`src/rtl/step_gen_pkg.sv`:
```
// Shared definitions for the step/dir transmitter: state encoding, default
// pulse timing constants and clock-rate helpers.
package step_gen_pkg;

    // Default timing, in clk cycles at CLK_HZ
    localparam int PULSE_CYC     = 15;
    localparam int DIR_SETUP_CYC = 10;

    localparam int CLK_HZ      = 100_000_000;
    // Step period for a 250 kHz step rate (400 cycles at 100 MHz)
    localparam int PERIOD_250K = CLK_HZ / 250_000;

    // Sequencer state encoding
    typedef logic [2:0] state_t;
    localparam logic [2:0] S_IDLE      = 3'd0;
    localparam logic [2:0] S_DIR_SETUP = 3'd1;
    localparam logic [2:0] S_HIGH      = 3'd2;
    localparam logic [2:0] S_LOW       = 3'd3;
    localparam logic [2:0] S_DONE      = 3'd4;

endpackage

```
`src/rtl/step_phase_timer.sv`:
```
// Loadable down-counter timing the DIR setup, STEP high and STEP low phases.
// A load of N makes zero assert N cycles later; the count parks at zero.
module step_phase_timer #(
    parameter int W = 16
) (
    input  logic         clk,
    input  logic         rst,
    input  logic         load,
    input  logic [W-1:0] value,
    output logic         zero
);

    logic [W-1:0] count_q;
    logic [W-1:0] count_d;

    // Load has priority; otherwise count down and hold at zero
    always_comb begin
        count_d = count_q;
        if (load) begin
            count_d = value;
        end else if (count_q != '0) begin
            count_d = count_q - W'(1);
        end
    end

    // Counter register
    always_ff @(posedge clk) begin
        if (rst) begin
            count_q <= '0;
        end else begin
            count_q <= count_d;
        end
    end

    assign zero = (count_q == '0);

endmodule

```
`src/rtl/step_pulse_gen.sv`:
```
// Step/dir transmitter: converts one accepted motion command into a STEP
// pulse train with fixed high time and a DIR level with guaranteed setup.
// Optional abort support is compiled in with the STEP_ABORT_EN macro.
module step_pulse_gen #(
    parameter int PULSE_CYC     = step_gen_pkg::PULSE_CYC,
    parameter int DIR_SETUP_CYC = step_gen_pkg::DIR_SETUP_CYC,
    parameter int PERIOD_W      = 16,
    parameter int COUNT_W       = 16
) (
    input  logic                clk,
    input  logic                rst,
    input  logic                cmd_valid,
    output logic                cmd_ready,
    input  logic                cmd_dir,
    input  logic [COUNT_W-1:0]  cmd_steps,
    input  logic [PERIOD_W-1:0] cmd_period,
    input  logic                abort,
    output logic                step_out,
    output logic                dir_out,
    output logic                busy,
    output logic                done,
    output logic [COUNT_W-1:0]  steps_left
);
    import step_gen_pkg::*;

    localparam logic [PERIOD_W-1:0] PULSE_LEN  = PERIOD_W'(PULSE_CYC);
    localparam logic [PERIOD_W-1:0] PULSE_LOAD = PERIOD_W'(PULSE_CYC - 1);
    localparam logic [PERIOD_W-1:0] SETUP_LOAD = PERIOD_W'(DIR_SETUP_CYC - 1);
    localparam logic [PERIOD_W-1:0] MIN_PERIOD = PERIOD_W'(2 * PULSE_CYC);
    localparam logic [COUNT_W-1:0]  ONE_STEP   = COUNT_W'(1);

    state_t               state_q, state_d;
    logic                 step_q, step_d;
    logic                 dir_q, dir_d;
    logic                 busy_q, busy_d;
    logic                 done_q, done_d;
    logic [COUNT_W-1:0]   left_q, left_d;
    logic [PERIOD_W-1:0]  period_q, period_d;

    logic                 tmr_load;
    logic [PERIOD_W-1:0]  tmr_val;
    logic                 tmr_zero;
    logic [PERIOD_W-1:0]  low_load;

    logic                 abort_now;   // abort request this cycle
    logic                 abort_hold;  // abort seen earlier in the current HIGH

    step_phase_timer #(
        .W (PERIOD_W)
    ) u_timer (
        .clk   (clk),
        .rst   (rst),
        .load  (tmr_load),
        .value (tmr_val),
        .zero  (tmr_zero)
    );

    // Effective period is already clamped, so the low time never underflows
    assign low_load = period_q - PULSE_LEN - PERIOD_W'(1);

`ifdef STEP_ABORT_EN
    logic abort_pend_q, abort_pend_d;

    assign abort_now  = abort;
    assign abort_hold = abort_pend_q;

    // Remember an abort raised during HIGH until the pulse has finished
    always_comb begin
        abort_pend_d = (state_q == S_HIGH) && !tmr_zero && (abort_pend_q || abort);
    end

    // Pending-abort register
    always_ff @(posedge clk) begin
        if (rst) begin
            abort_pend_q <= 1'b0;
        end else begin
            abort_pend_q <= abort_pend_d;
        end
    end
`else
    logic abort_unused;

    assign abort_unused = abort;
    assign abort_now    = 1'b0;
    assign abort_hold   = 1'b0;
`endif

    // Command sequencer: next state, pin levels, step count and timer loads
    always_comb begin
        state_d  = state_q;
        step_d   = step_q;
        dir_d    = dir_q;
        left_d   = left_q;
        period_d = period_q;
        tmr_load = 1'b0;
        tmr_val  = '0;

        case (state_q)
            S_IDLE: begin
                if (cmd_valid) begin
                    period_d = (cmd_period < MIN_PERIOD) ? MIN_PERIOD : cmd_period;
                    left_d   = cmd_steps;
                    if (cmd_steps == '0) begin
                        state_d = S_DONE;
                    end else if (cmd_dir != dir_q) begin
                        dir_d    = cmd_dir;
                        state_d  = S_DIR_SETUP;
                        tmr_load = 1'b1;
                        tmr_val  = SETUP_LOAD;
                    end else begin
                        state_d  = S_HIGH;
                        step_d   = 1'b1;
                        left_d   = cmd_steps - ONE_STEP;
                        tmr_load = 1'b1;
                        tmr_val  = PULSE_LOAD;
                    end
                end
            end
            S_DIR_SETUP: begin
                if (abort_now) begin
                    state_d = S_DONE;
                end else if (tmr_zero) begin
                    state_d  = S_HIGH;
                    step_d   = 1'b1;
                    left_d   = left_q - ONE_STEP;
                    tmr_load = 1'b1;
                    tmr_val  = PULSE_LOAD;
                end
            end
            S_HIGH: begin
                // The full high time always completes, even when aborting
                if (tmr_zero) begin
                    step_d = 1'b0;
                    if (abort_hold || abort_now) begin
                        state_d = S_DONE;
                    end else begin
                        state_d  = S_LOW;
                        tmr_load = 1'b1;
                        tmr_val  = low_load;
                    end
                end
            end
            S_LOW: begin
                if (abort_now) begin
                    state_d = S_DONE;
                end else if (tmr_zero) begin
                    if (left_q != '0) begin
                        state_d  = S_HIGH;
                        step_d   = 1'b1;
                        left_d   = left_q - ONE_STEP;
                        tmr_load = 1'b1;
                        tmr_val  = PULSE_LOAD;
                    end else begin
                        state_d = S_DONE;
                    end
                end
            end
            S_DONE: begin
                state_d = S_IDLE;
            end
            default: begin
                state_d = S_IDLE;
                step_d  = 1'b0;
            end
        endcase

        busy_d = (state_d != S_IDLE);
        done_d = (state_q == S_DONE);
    end

    // Sequencer and output registers
    always_ff @(posedge clk) begin
        if (rst) begin
            state_q  <= S_IDLE;
            step_q   <= 1'b0;
            dir_q    <= 1'b0;
            busy_q   <= 1'b0;
            done_q   <= 1'b0;
            left_q   <= '0;
            period_q <= '0;
        end else begin
            state_q  <= state_d;
            step_q   <= step_d;
            dir_q    <= dir_d;
            busy_q   <= busy_d;
            done_q   <= done_d;
            left_q   <= left_d;
            period_q <= period_d;
        end
    end

    assign cmd_ready  = (state_q == S_IDLE) && !rst;
    assign step_out   = step_q;
    assign dir_out    = dir_q;
    assign busy       = busy_q;
    assign done       = done_q;
    assign steps_left = left_q;

endmodule

```
`config.mk`:
```
export PLATFORM = asap7
export DESIGN_NAME = step_pulse_gen
export DESIGN_NICKNAME = d
export VERILOG_FILES = /design/src/rtl/step_gen_pkg.sv /design/src/rtl/step_phase_timer.sv /design/src/rtl/step_pulse_gen.sv
export SDC_FILE = /design/constraint.sdc
export NUM_CORES = 1
export LEC_CHECK = 0
export ABC_AREA = 1
export BUFFER_PORTS_ARGS = -buffer_cell BUFx2_ASAP7_75t_R
export CAP_MARGIN = 30
export CORE_MARGIN = 2
export CORE_UTILIZATION = 60
export CORNER = BC
export DETAILED_ROUTE_END_ITERATION = 10
export PLACE_DENSITY = 0.83
export SETUP_SLACK_MARGIN = 40.0
export SYNTH_ARGS = -nofsm -noshare
export SYNTH_HDL_FRONTEND = slang
export SYNTH_HIERARCHICAL = 1
export SYNTH_MINIMUM_KEEP_SIZE = 0
export SYNTH_SLANG_ARGS = --single-unit
```
`constraint.sdc`:
```
# times in ps, capacitances in fF
create_clock -name clk -period 980 [get_ports clk]
set_clock_uncertainty 5 [all_clocks]
set_input_delay 49 -clock clk [delete_from_list [all_inputs] [get_ports clk]]
set_output_delay 49 -clock clk [all_outputs]
set_load 3 [all_outputs]
```
==> flow_summary.rst, run 1 <==
.. list-table::
   :header-rows: 1

   * - Metric
     - Value
   * - Run status
     - finished, final reports clean
   * - Endpoint arrival time on the critical path
     - 499 ps
   * - Largest family of logic cells by synthesized area
     - simple AND/OR/NAND/NOR gates
   * - Die Wd
     - 14.3 um
   * - Synth-to-layout area growth
     - 8.88%
   * - Worst hold path type
     - in -> reg
   * - Clock Tree Buf Depth
     - 2
   * - DR vias
     - 4549
   * - Total count of max-transition violations in the final report
     - 0
   * - Setup repair after global routing missed its margin
     - no
   * - Min Tclk post-route
     - 471 ps
   * - M3 routed wirelength
     - 651 um
   * - Effective utilization at floorplan
     - 62.3%
   * - Lkg Pwr
     - 41.9 nW
   * - Drt first pass iters
     - 2
   * - Die Y-Extent
     - 14.3 um
   * - Sequential standard cell area
     - 16.0 um2
   * - Psw
     - 0.318 mW
   * - Placed Instances
     - 667
   * - Compound-gate portion of the synthesized area
     - 28.2%
   * - Number of failing hold endpoints at the final stage
     - 0
   * - Post-place setup slack
     - 509 ps
   * - Number of setup violations in the final report
     - 0
   * - Root buffer cell
     - BUFx2_ASAP7_75t_R
   * - VDD IR-drop max
     - 3.72 mV
   * - Core area
     - 102 um2
   * - Remaining antenna violation count
     - 0
   * - Net Count, Synth
     - 591
   * - Number of maximum-capacitance constraint violations
     - 0
   * - Total of cells resized after clock tree synthesis
     - 0
   * - Combined area of the multi-input logic cells
     - 42.3 um2
   * - Sinks on the clock net
     - 55
   * - Number of unique standard cell types used by synthesis
     - 35
   * - Ordered cell list for the critical path
     - NAND2x2 -> NOR2x2 -> NAND2x2 -> NOR2x1 -> AND5x1 -> AND4x1 -> INVx1 -> NAND2x1 -> NOR2x2 -> INVx6 -> OAI21x1 -> NOR2x2
   * - Sequential element share of the synthesized area
     - 25.1%
   * - Wirelength, routed
     - 1210 um
   * - Final std cell area, no fill
     - 69.5 um2
   * - Share of total power consumed by net switching
     - 49.3%
   * - Fraction of synthesized cell area in xor and xnor cells
     - 4.02%
   * - Post-synthesis sequential element count
     - 55
   * - Comb power frac
     - 64.9%
   * - Placer congestion estimate
     - 0.574
   * - Type of the worst setup path
     - reg -> reg
   * - Most used cell along the critical path
     - NOR2x2_ASAP7_75t_R
   * - Total Neg Setup Slack
     - 0 ps
   * - Adder-cell share of the synthesized area
     - 0%
   * - Final routed wire length divided by cell count
     - 1.80 um
   * - Wire length on M2
     - 430 um
   * - Fraction of power consumed by sequential logic
     - 26.7%
   * - Cell Int Power
     - 0.327 mW
   * - Worst endpoint required time
     - 1008 ps
   * - Number of buffers created by CTS
     - 5
   * - Filler cell count
     - 575
   * - Number of remaining DRC errors
     - 0
   * - Share of the synthesized area in the top cell type
     - 25.1%
   * - Per-instance average area after synthesis
     - 0.115 um2
   * - H-tree level count
     - 2
   * - Setup crit end kind
     - flip-flop
   * - Final worst path period share
     - 48.0%
   * - Crit Path Max Fanout
     - 27
   * - Pin count of the biggest net entering global routing
     - 41
   * - Power per Cell Area
     - 9270 nW/um2
   * - CTS tree
     - built
   * - Summed instance area of the synthesized netlist
     - 63.9 um2
   * - Overall power consumption
     - 0.645 mW
   * - Share of cells above drive strength 1
     - 29.3%
   * - Maximum clock rate
     - 2120 MHz
   * - Post-place instance area
     - 68.5 um2
   * - Number of nets in the finished design
     - 637
   * - Share of synthesized cell area in and, or, nand and nor gates
     - 34.0%
   * - Slowest-stage cell, CP
     - NAND2x1_ASAP7_75t_R
   * - Area contributors post-synth
     - DFFHQNx1_ASAP7_75t_R, NAND2x1_ASAP7_75t_R, AOI21x1_ASAP7_75t_R
   * - Congestion Overflow GR
     - 0
   * - Critical Path Max Stage Delay
     - 102 ps
   * - IO Port Bufs
     - 56
   * - Vias in the first global route
     - 4270
   * - Routed length on M4
     - 90 um
   * - Rel. slew slack
     - 40.4%
   * - Buffer count from post-CTS setup fixing
     - 0
   * - Vias per Instance
     - 6.74
   * - Hold Buf Count CTS
     - 0
   * - Clock input transition at the sequential cells of the worst setup and hold paths
     - 41 ps
   * - Global-route wire length before repair
     - 2020 um
   * - Number of cells in the finished layout apart from fillers
     - 675
   * - Startpoint type of the worst setup path
     - flip-flop
   * - Global router's overall resource usage
     - 7.21%
   * - Row count
     - 37
   * - Clock group share of total power
     - 8.4%
   * - HPWL after detailed placement
     - 987 um
   * - Top-level port count
     - 58
   * - Area of the die
     - 205 um2
   * - Violation count after the first detailed-routing iteration
     - 63
   * - Cell type with the highest aggregate area in the netlist
     - DFFHQNx1_ASAP7_75t_R
   * - Final setup margin
     - 509 ps
   * - Actual slew at the worst max-slew pin
     - 191 ps
   * - Later-pin clock latency in the skew report
     - 47 ps
   * - Total inserted antenna cells
     - 0
   * - Yosys Warn Count
     - 33
   * - Cell count after synthesis
     - 554
## logic make-up (layout without fill, tap and decap cells)
kind of cell,count (synthesis),after routing
flip-flops,55,55
buffers and inverters,101,148
AND/OR/NAND/NOR,218,218
XOR/XNOR,16,16
AO/OA/AOI/OAI,164,164
## layer usage
metal / GRT usage (%) / vias up / part of all wire [%]
M7: 0 / - / 0
M6: 0 / 0 / 0
M5: 1.82 / 0 / 3.2
M4: 2.25 / 40 / 7.4
M3: 16.4 / 211 / 54
M2: 14.1 / 2412 / 35
M1: - / 1886 / -
## cell usage after synthesis
cell / number
INVx5_ASAP7_75t_R: 1
INVx1_ASAP7_75t_R: 76
DFFHQNx1_ASAP7_75t_R: 55
NAND2x1_ASAP7_75t_R: 73
AND3x1_ASAP7_75t_R: 14
OR3x1_ASAP7_75t_R: 2
OR2x2_ASAP7_75t_R: 3
AOI221x1_ASAP7_75t_R: 4
AND5x1_ASAP7_75t_R: 1
BUFx6f_ASAP7_75t_R: 3
NOR2x2_ASAP7_75t_R: 9
AOI21x1_ASAP7_75t_R: 44
NOR2x1_ASAP7_75t_R: 52
NAND3x1_ASAP7_75t_R: 10
INVx6_ASAP7_75t_R: 1
INVx2_ASAP7_75t_R: 5
AO22x1_ASAP7_75t_R: 1
OA21x2_ASAP7_75t_R: 36
AND3x2_ASAP7_75t_R: 6
BUFx12f_ASAP7_75t_R: 1
OAI21x1_ASAP7_75t_R: 33
AND4x1_ASAP7_75t_R: 3
XNOR2x2_ASAP7_75t_R: 4
NOR3x1_ASAP7_75t_R: 9
XOR2x2_ASAP7_75t_R: 12
AND2x4_ASAP7_75t_R: 1
NAND2x2_ASAP7_75t_R: 8
AO21x1_ASAP7_75t_R: 41
OR4x1_ASAP7_75t_R: 3
AND2x2_ASAP7_75t_R: 24
OAI22x1_ASAP7_75t_R: 1
AOI211x1_ASAP7_75t_R: 3
OA211x2_ASAP7_75t_R: 1
BUFx3_ASAP7_75t_R: 1
BUFx2_ASAP7_75t_R: 13
## power by group through the flow
stage | Combinational (mW) | Clock, mW | Sequential (mW)
2_1_floorplan | 0.383 | 0 | 0.170
3_3_place_gp | 0.412 | 0 | 0.175
3_5_place_dp | 0.419 | 0 | 0.175
4_1_cts | 0.420 | 0.0544 | 0.172
5_1_grt | 0.440 | 0.0570 | 0.174
6_report | 0.418 | 0.0544 | 0.172
## stage by stage
| step | util [%] | hold WS [ps] |
|---|---|---|
| 3_3_place_gp | 66.7 | 34.2 |
| 2_1_floorplan | - | 33.0 |
| 4_1_cts | 67.8 | 10.2 |
| 3_5_place_dp | 66.8 | 34.8 |
| 6_report | 67.8 | 10.9 |
| 5_1_grt | 67.8 | 7.40 |
## state kept, by name (all words and copies together), names as in the netlist
register and flops:
steps_left 16, state_q 3, step_out 1, busy 1, period_q 16, u_timer/count_q 16
done 1, dir_out 1
## cell type report
type | instances | area share (%)
clock inverters | 1 | 0.147
inverters | 83 | 5.51
multi-input cells | 398 | 60.8
well taps | 74 | 3.10
flip-flops and latches | 55 | 23.1
repair buffers | 57 | 6.08
clock buffers | 7 | 1.32
## worst paths after layout
check	from	endpoint	depth (start not counted)	slack, ps
setup / recovery	u_timer/count_q[0]$_SDFFE_PP0P_	u_timer/count_q[10]$_SDFFE_PP0P_	12	509
hold / removal	cmd_period[0]	period_q[0]$_SDFFE_PP0P_	3	11
setup reg to reg	u_timer/count_q[0]$_SDFFE_PP0P_	u_timer/count_q[10]$_SDFFE_PP0P_	12	509
hold reg to reg	period_q[9]$_SDFFE_PP0P_	period_q[9]$_SDFFE_PP0P_	1	37
## worst max-delay path: cells and delay by family, from the launching register on
family,cells,cell delay (ps)
buffers and inverters,2,64
flip-flops,1,56
AND/OR/NAND/NOR,9,305
AO/OA/AOI/OAI,1,15
## layout by cell type (no fill, tap or decap), drive strengths merged
| cell | synthesis | routed |
|---|---|---|
| NOR2 | 61 | 61 |
| OR3 | 2 | 2 |
| OR4 | 3 | 3 |
| DFFHQN | 55 | 55 |
| XOR2 | 12 | 12 |
| AND3 | 20 | 20 |
| AOI21 | 44 | 44 |
| AOI211 | 3 | 3 |
| OR2 | 3 | 3 |
| BUF | 18 | 64 |
| NAND3 | 10 | 10 |
| OAI22 | 1 | 1 |
| AOI221 | 4 | 4 |
| AO21 | 41 | 41 |
| OA21 | 36 | 36 |
| NOR3 | 9 | 9 |
| OAI21 | 33 | 33 |
| AO22 | 1 | 1 |
| NAND2 | 81 | 81 |
| XNOR2 | 4 | 4 |
| INV | 83 | 84 |
| AND4 | 3 | 3 |
| AND5 | 1 | 1 |
| OA211 | 1 | 1 |
| AND2 | 25 | 25 |
(Power assumes the default switching activity.)
==> inputs of run 2 (changes only) <==
==> constraint.sdc (replaced) <==
# times in ps, capacitances in fF
create_clock -name clk -period 490 [get_ports clk]
set_clock_uncertainty 5 [all_clocks]
set_input_delay 24.5 -clock clk [delete_from_list [all_inputs] [get_ports clk]]
set_output_delay 24.5 -clock clk [all_outputs]
set_load 3 [all_outputs]
==> run 2 against run 1 <==
  * Cell count rose by 4.1%
  * Count of clock-buffer cells in the layout fell by 1
  * Worst hold slack got worse by 8.9 ps
  * Critical path type unchanged
  * Largest cell class unchanged
==> flow_summary.rst, run 2 (same netlist as run 1, synthesis figures left out) <==
.. list-table::
   :header-rows: 1

   * - Metric
     - Value
   * - Run status
     - finished, final reports clean (unchanged)
   * - Filler cell count
     - 534 (was 575)
   * - Total inserted antenna cells
     - 0 (unchanged)
   * - Worst R2R Start
     - u_timer/count_q[0]$_SDFFE_PP0P_ (unchanged)
   * - Rel. slew slack
     - 48.5% (was 40.4%)
   * - Lkg Pwr
     - 43.2 nW (was 41.9 nW)
   * - Number of buffers created by CTS
     - 5 (unchanged)
   * - Root buffer cell
     - BUFx2_ASAP7_75t_R (unchanged)
   * - Commonest non-fill, non-tap cells in the layout
     - BUFx2_ASAP7_75t_R, INVx1_ASAP7_75t_R, NAND2x1_ASAP7_75t_R, DFFHQNx1_ASAP7_75t_R, NOR2x1_ASAP7_75t_R (was INVx1_ASAP7_75t_R, NAND2x1_ASAP7_75t_R, BUFx2_ASAP7_75t_R, DFFHQNx1_ASAP7_75t_R, NOR2x1_ASAP7_75t_R)
   * - Wire length on M2
     - 440 um (was 430 um)
   * - Most used cell along the critical path
     - NOR2x2_ASAP7_75t_R (unchanged)
   * - Sinks on the clock net
     - 55 (unchanged)
   * - HPWL after detailed placement
     - 994 um (was 987 um)
   * - Type of the worst setup path
     - reg -> reg (unchanged)
   * - Remaining antenna violation count
     - 0 (unchanged)
   * - Vias per Instance
     - 6.73 (was 6.74)
   * - Core area
     - 102 um2 (unchanged)
   * - Top-level port count
     - 58 (unchanged)
   * - Power per Cell Area
     - 18000 nW/um2 (was 9270 nW/um2)
   * - Area of the die
     - 205 um2 (unchanged)
   * - Pin count of the biggest net entering global routing
     - 41 (unchanged)
   * - Routed length on M4
     - 100 um (was 90 um)
   * - Final worst path period share
     - 71.7% (was 48.0%)
   * - Hold Buf Count CTS
     - 25 (was 0)
   * - Startpoint type of the worst setup path
     - flip-flop (unchanged)
   * - Vias in the first global route
     - 4534 (was 4270)
   * - Global-route wire length before repair
     - 2080 um (was 2020 um)
   * - Critical Path Max Stage Delay
     - 56 ps (was 102 ps)
   * - First element of the critical path
     - u_timer/count_q[0]$_SDFFE_PP0P_ (unchanged)
   * - Actual slew at the worst max-slew pin
     - 165 ps (was 191 ps)
   * - H-tree level count
     - 2 (unchanged)
   * - Placer congestion estimate
     - 0.575 (was 0.574)
   * - IO Port Bufs
     - 56 (unchanged)
   * - Ordered cell list for the critical path
     - NAND2x2 -> NOR2x2 -> NAND2x2 -> NOR2x1 -> AND5x1 -> AND4x1 -> INVx1 -> NAND2x1 -> BUFx3 -> NOR2x2 -> INVx6 -> OAI21x1 -> NOR2x2 (was NAND2x2 -> NOR2x2 -> NAND2x2 -> NOR2x1 -> AND5x1 -> AND4x1 -> INVx1 -> NAND2x1 -> NOR2x2 -> INVx6 -> OAI21x1 -> NOR2x2)
   * - Sequential standard cell area
     - 16.0 um2 (unchanged)
   * - Total Neg Setup Slack
     - 0 ps (unchanged)
   * - Most common library cell in the layout ignoring fill and taps
     - BUFx2_ASAP7_75t_R (was INVx1_ASAP7_75t_R)
   * - Crit Path Max Fanout
     - 14 (was 27)
   * - Setup repair after global routing missed its margin
     - no (unchanged)
   * - Number of remaining DRC errors
     - 0 (unchanged)
   * - Clock Tree Buf Depth
     - 2 (unchanged)
   * - Synth-to-layout area growth
     - 12.0% (was 8.88%)
   * - Endpoint arrival time on the critical path
     - 378 ps (was 499 ps)
   * - Number of maximum-capacitance constraint violations
     - 0 (unchanged)
   * - Later-pin clock latency in the skew report
     - 46 ps (was 47 ps)
   * - Buffer count from post-CTS setup fixing
     - 0 (unchanged)
   * - Total count of max-transition violations in the final report
     - 0 (unchanged)
   * - Worst endpoint required time
     - 517 ps (was 1008 ps)
   * - M3 routed wirelength
     - 669 um (was 651 um)
   * - Total of cells resized after clock tree synthesis
     - 0 (unchanged)
   * - CTS tree
     - built (unchanged)
   * - Utilization after layout
     - 69.8% (was 67.8%)
   * - Congestion Overflow GR
     - 0 (unchanged)
   * - Final routed wire length divided by cell count
     - 1.79 um (was 1.80 um)
   * - Worst hold start
     - cmd_steps[15] (was cmd_period[0])
   * - Number of buffers and inverters on the critical path
     - 3 (was 2)
   * - VDD IR-drop max
     - 7.07 mV (was 3.72 mV)
   * - Combined area of the multi-input logic cells
     - 42.3 um2 (unchanged)
   * - Global router's overall resource usage
     - 7.37% (was 7.21%)
   * - Setup crit end kind
     - flip-flop (unchanged)
   * - Kind of cell with the highest combined delay on the critical path
     - simple AND/OR/NAND/NOR gates (unchanged)
   * - Number of setup violations in the final report
     - 0 (unchanged)
   * - Slowest-stage cell, CP
     - DFFHQNx1_ASAP7_75t_R (was NAND2x1_ASAP7_75t_R)
   * - DR vias
     - 4732 (was 4549)
   * - Die Y-Extent
     - 14.3 um (unchanged)
   * - Violation count after the first detailed-routing iteration
     - 41 (was 63)
   * - Number of nets in the finished design
     - 666 (was 637)
   * - Row count
     - 37 (unchanged)
   * - Die Wd
     - 14.3 um (unchanged)
   * - Wirelength, routed
     - 1260 um (was 1210 um)
   * - Clock input transition at the sequential cells of the worst setup and hold paths
     - 38 ps (was 41 ps)
   * - Effective utilization at floorplan
     - 62.3% (unchanged)
   * - Drt first pass iters
     - 4 (was 2)
   * - Maximum clock rate
     - 2850 MHz (was 2120 MHz)
   * - Min Tclk post-route
     - 351 ps (was 471 ps)
   * - Number of failing hold endpoints at the final stage
     - 0 (unchanged)
   * - Share of cells above drive strength 1
     - 32.4% (was 29.3%)
   * - Worst hold path type
     - in -> reg (unchanged)
## run 2: final timing paths
check / endpoint / slack (ps) / depth (start not counted)
min: steps_left[15]$_SDFFE_PP0P_ / 2 / 5
max: u_timer/count_q[10]$_SDFFE_PP0P_ / 139 / 13
min reg2reg: period_q[9]$_SDFFE_PP0P_ / 37 / 1
max reg2reg: u_timer/count_q[10]$_SDFFE_PP0P_ / 139 / 13
## run 2: per-layer routing
metal / track usage [%] / up-vias / share of wire [%]
M1: - / 1943 / -
M3: 16.6 / 227 / 53
M5: 2.05 / 0 / 3.7
M7: 0 / - / 0
M2: 14.2 / 2515 / 35
M4: 2.52 / 47 / 8.0
M6: 0 / 0 / 0
## run 2: area by class of cell
| cell class | instances | share of cell area, % |
|---|---|---|
| multi-input cells | 398 | 59.1 |
| flip-flops and latches | 55 | 22.4 |
| repair buffers | 86 | 8.93 |
| inverters | 83 | 5.36 |
| well taps | 74 | 3.02 |
| clock buffers | 6 | 1.12 |
| clock inverters | 1 | 0.102 |
## run 2: worst min-delay path: stages
cell and delay [ps]:
BUFx2_ASAP7_75t_R 12, INVx1_ASAP7_75t_R 6, AOI21x1_ASAP7_75t_R 7, AOI21x1_ASAP7_75t_R 9
AOI21x1_ASAP7_75t_R 8
## run 2: power by group
group	switching, mW	internal [mW]	total (mW)
registers	0.0726	0.271	0.344
logic	0.507	0.338	0.846
clock network	0.0571	0.0427	0.0997
total	0.637	0.652	1.29
## run 2: per-stage QoR
stage                     cells  power [mW]  cell area [um2]  setup WS, ps  hold slack [ps]
final                       703        1.29             71.5           139             1.96
after global routing        703        1.34             71.5           127            0.179
after CTS                   702        1.29             71.5           140            0.626
after detailed placement    670        1.19             68.8           146             35.0
after global placement      669        1.18             68.6           150             34.4
after floorplan             554        1.11             63.9           153             24.1
==> inputs of run 3 (changes only) <==
==> constraint.sdc (replaced) <==
# times in ps, capacitances in fF
create_clock -name clk -period 350 [get_ports clk]
set_clock_uncertainty 5 [all_clocks]
set_input_delay 17.5 -clock clk [delete_from_list [all_inputs] [get_ports clk]]
set_output_delay 17.5 -clock clk [all_outputs]
set_load 3 [all_outputs]
==> run 3 against run 2 <==
  * Register-to-register slack got worse by 91 ps
  * Combinational power rose by 47%
  * Clock power rose by 7%
  * Utilization rose by 2.4 points
  * Critical path depth did not move
  * Fmax rose by 16%
  * Sequential power rose by 39%
  * Total power rose by 42%
  * Count of clock-buffer cells in the layout did not move
  * Cell count rose by 4.4%
  * Critical path type unchanged
  * Largest cell class unchanged
==> flow_summary.rst, run 3 (same netlist as run 1, synthesis figures left out) <==
.. list-table::
   :header-rows: 1

   * - Metric
     - Value
   * - Run status
     - finished, final reports clean (unchanged)
   * - Later-pin clock latency in the skew report
     - 45 ps (was 46 ps)
   * - Effective utilization at floorplan
     - 62.3% (unchanged)
   * - Reg-to-reg critical path endpoint
     - u_timer/count_q[7]$_SDFFE_PP0P_ (was u_timer/count_q[10]$_SDFFE_PP0P_)
   * - Die Y-Extent
     - 14.3 um (unchanged)
   * - Number of buffers created by CTS
     - 5 (unchanged)
   * - IO Port Bufs
     - 56 (unchanged)
   * - Filler cell count
     - 539 (was 534)
   * - HPWL after detailed placement
     - 1020 um (was 994 um)
   * - Ordered cell list for the critical path
     - NAND2x1 -> NOR2x1 -> INVx1 -> NOR2x1 -> AND5x2 -> AND3x1 -> NAND2x1 -> AND3x2 -> NAND2x1 -> BUFx10 -> AO21x1 -> OAI21x1 -> AND3x2 (was NAND2x2 -> NOR2x2 -> NAND2x2 -> NOR2x1 -> AND5x1 -> AND4x1 -> INVx1 -> NAND2x1 -> BUFx3 -> NOR2x2 -> INVx6 -> OAI21x1 -> NOR2x2)
   * - VDD IR-drop max
     - 11.6 mV (was 7.07 mV)
   * - Number of buffers and inverters on the critical path
     - 2 (was 3)
   * - Wire length on M2
     - 441 um (was 440 um)
   * - Hold-critical path endpoint
     - steps_left[7]$_SDFFE_PP0P_ (was steps_left[15]$_SDFFE_PP0P_)
   * - Global router's overall resource usage
     - 7.74% (was 7.37%)
   * - Number of cells in the finished layout apart from fillers
     - 734 (was 703)
   * - Slowest-stage cell, CP
     - DFFHQNx1_ASAP7_75t_R (unchanged)
   * - Rel. slew slack
     - 76.2% (was 48.5%)
   * - Min Tclk post-route
     - 302 ps (was 351 ps)
   * - Clock input transition at the sequential cells of the worst setup and hold paths
     - 38 ps (about the same)
   * - Core area
     - 102 um2 (unchanged)
   * - Root buffer cell
     - BUFx2_ASAP7_75t_R (unchanged)
   * - Final routed wire length divided by cell count
     - 1.80 um (was 1.79 um)
   * - Placer congestion estimate
     - 0.562 (was 0.575)
   * - Power per Cell Area
     - 24700 nW/um2 (was 18000 nW/um2)
   * - Hold path depth
     - 4 (was 5)
   * - M3 routed wirelength
     - 715 um (was 669 um)
   * - Share of cells above drive strength 1
     - 36.5% (was 32.4%)
   * - Endpoint arrival time on the critical path
     - 337 ps (was 378 ps)
   * - Row count
     - 37 (unchanged)
   * - DR vias
     - 4906 (was 4732)
   * - H-tree level count
     - 2 (unchanged)
   * - Number of remaining DRC errors
     - 0 (unchanged)
   * - Sinks on the clock net
     - 55 (unchanged)
   * - Number of setup violations in the final report
     - 0 (unchanged)
   * - Kind of cell with the highest combined delay on the critical path
     - simple AND/OR/NAND/NOR gates (unchanged)
   * - Congestion Overflow GR
     - 0 (unchanged)
   * - Worst hold path type
     - in -> reg (unchanged)
   * - Top Metal Used
     - M5 (unchanged)
   * - Global-route wire length before repair
     - 2160 um (was 2080 um)
   * - Critical Path Max Stage Delay
     - 49 ps (was 56 ps)
   * - Combined area of the multi-input logic cells
     - 42.4 um2 (was 42.3 um2)
   * - Vias in the first global route
     - 4685 (was 4534)
   * - Vias per Instance
     - 6.68 (was 6.73)
   * - Die Wd
     - 14.3 um (unchanged)
   * - Total inserted antenna cells
     - 0 (unchanged)
   * - R2r setup slk
     - 48 ps (was 139 ps)
   * - Worst R2R Start
     - u_timer/count_q[7]$_SDFFE_PP0P_ (was u_timer/count_q[0]$_SDFFE_PP0P_)
   * - Area of the die
     - 205 um2 (unchanged)
   * - Type of the worst setup path
     - reg -> reg (unchanged)
   * - Wirelength, routed
     - 1320 um (was 1260 um)
   * - CTS tree
     - built (unchanged)
   * - Setup repair after global routing missed its margin
     - yes (was no)
   * - Utilization after layout
     - 72.2% (was 69.8%)
   * - Hold Slack
     - 0.555 ps (was 1.96 ps)
   * - Most used cell along the critical path
     - NAND2x1_ASAP7_75t_R (was NOR2x2_ASAP7_75t_R)
   * - Number of maximum-capacitance constraint violations
     - 0 (unchanged)
   * - Clock Tree Buf Depth
     - 2 (unchanged)
   * - Sequential standard cell area
     - 16.1 um2 (was 16.0 um2)
   * - Actual slew at the worst max-slew pin
     - 76.2 ps (was 165 ps)
   * - Drt first pass iters
     - 3 (was 4)
   * - Synth-to-layout area growth
     - 15.9% (was 12.0%)
   * - Number of failing hold endpoints at the final stage
     - 0 (unchanged)
   * - Worst hold start
     - cmd_steps[6] (was cmd_steps[15])
   * - Routed length on M4
     - 121 um (was 100 um)
   * - Lkg Pwr
     - 45.5 nW (was 43.2 nW)
   * - Pin count of the biggest net entering global routing
     - 27 (was 41)
   * - Worst endpoint required time
     - 385 ps (was 517 ps)
   * - Violation count after the first detailed-routing iteration
     - 94 (was 41)
   * - Most common library cell in the layout ignoring fill and taps
     - BUFx2_ASAP7_75t_R (unchanged)
   * - Remaining antenna violation count
     - 0 (unchanged)
   * - Total count of max-transition violations in the final report
     - 0 (unchanged)
   * - Commonest non-fill, non-tap cells in the layout
     - BUFx2_ASAP7_75t_R, INVx1_ASAP7_75t_R, NAND2x1_ASAP7_75t_R, DFFHQNx1_ASAP7_75t_R, NOR2x1_ASAP7_75t_R (unchanged)
   * - Maximum clock rate
     - 3310 MHz (was 2850 MHz)
   * - Startpoint type of the worst setup path
     - flip-flop (unchanged)
   * - Crit Path Max Fanout
     - 26 (was 14)
   * - Setup crit end kind
     - flip-flop (unchanged)
   * - Final worst path period share
     - 86.3% (was 71.7%)
   * - Top-level port count
     - 58 (unchanged)
   * - Total Neg Setup Slack
     - 0 ps (unchanged)
   * - Number of nets in the finished design
     - 696 (was 666)
   * - Placed Instances
     - 673 (was 670)
   * - Cells on worst reg2reg path
     - 13 (unchanged)
==> run 3: changes by cell type in the layout (fill, tap and decap cells not counted), moves of 2 or more <==
cell                  before  now
DFFHQNx2_ASAP7_75t_R       0    2
INVx1_ASAP7_75t_R         76   74
INVx3_ASAP7_75t_R          1    3
BUFx2_ASAP7_75t_R         87  102
BUFx3_ASAP7_75t_R          3   19
DFFHQNx1_ASAP7_75t_R      55   53
==> run 3: per-stage QoR <==
| stage | area (um2) | power, mW | setup WS [ps] |
|---|---|---|---|
| finish | 74.0 | 1.83 | 47.8 |
| global route | 74.0 | 1.89 | 39.2 |
| CTS | 73.1 | 1.80 | 40.7 |
| detailed placement | 69.2 | 1.67 | 30.3 |
| global placement | 69.2 | 1.66 | 33.3 |
| floorplan | 64.1 | 1.56 | 43.6 |
==> run 3: metal layers <==
metal,vias up,global-route usage [%]
M1,2004,-
M2,2589,15.3
M3,271,17.6
M4,42,2.29
M5,0,1.92
M6,0,0
M7,-,0
==> run 3: layout make-up <==
class	count	area share (%)
Multi-Input combinational cell	398	57.4
Sequential cell	55	21.7
Timing Repair Buffer	116	12.0
Inverter	83	5.24
Tap cell	74	2.92
Clock buffer	6	0.591
Clock inverter	2	0.197
==> run 3: tightest hold or removal path, stage by stage <==
cell,delay (ps)
BUFx2_ASAP7_75t_R,14
OA21x2_ASAP7_75t_R,18
OAI21x1_ASAP7_75t_R,8
AOI21x1_ASAP7_75t_R,7
==> run 3: how the worst max path moves through the flow <==
stage                                    start                              end  slack, ps  cells after the start
6_report       u_timer/count_q[7]$_SDFFE_PP0P_  u_timer/count_q[7]$_SDFFE_PP0P_         48                     13
5_1_grt        u_timer/count_q[9]$_SDFFE_PP0P_  u_timer/count_q[7]$_SDFFE_PP0P_         39                     13
4_1_cts        u_timer/count_q[4]$_SDFFE_PP0P_  u_timer/count_q[7]$_SDFFE_PP0P_         41                     13
3_5_place_dp   u_timer/count_q[0]$_SDFFE_PP0P_  u_timer/count_q[2]$_SDFFE_PP0P_         30                     12
3_3_place_gp   u_timer/count_q[0]$_SDFFE_PP0P_  u_timer/count_q[6]$_SDFFE_PP0P_         33                     12
2_1_floorplan  u_timer/count_q[0]$_SDFFE_PP0P_  u_timer/count_q[1]$_SDFFE_PP0P_         44                     14
==> run 3: repair_timing <==
item                       4_1_cts  5_1_grt
cloned                           0        0
setup endpoints to repair       10       15
hold endpoints to repair        26        2
gates resized for setup          2        3
hold buffers                    38        2
pin swaps                        1        1
setup buffers                    6        7
==> run 3: power by group <==
part	switching [mW]	total (mW)	internal [mW]
clock	0.0806	0.107	0.0269
sequential	0.0953	0.477	0.381
combinational	0.737	1.24	0.507
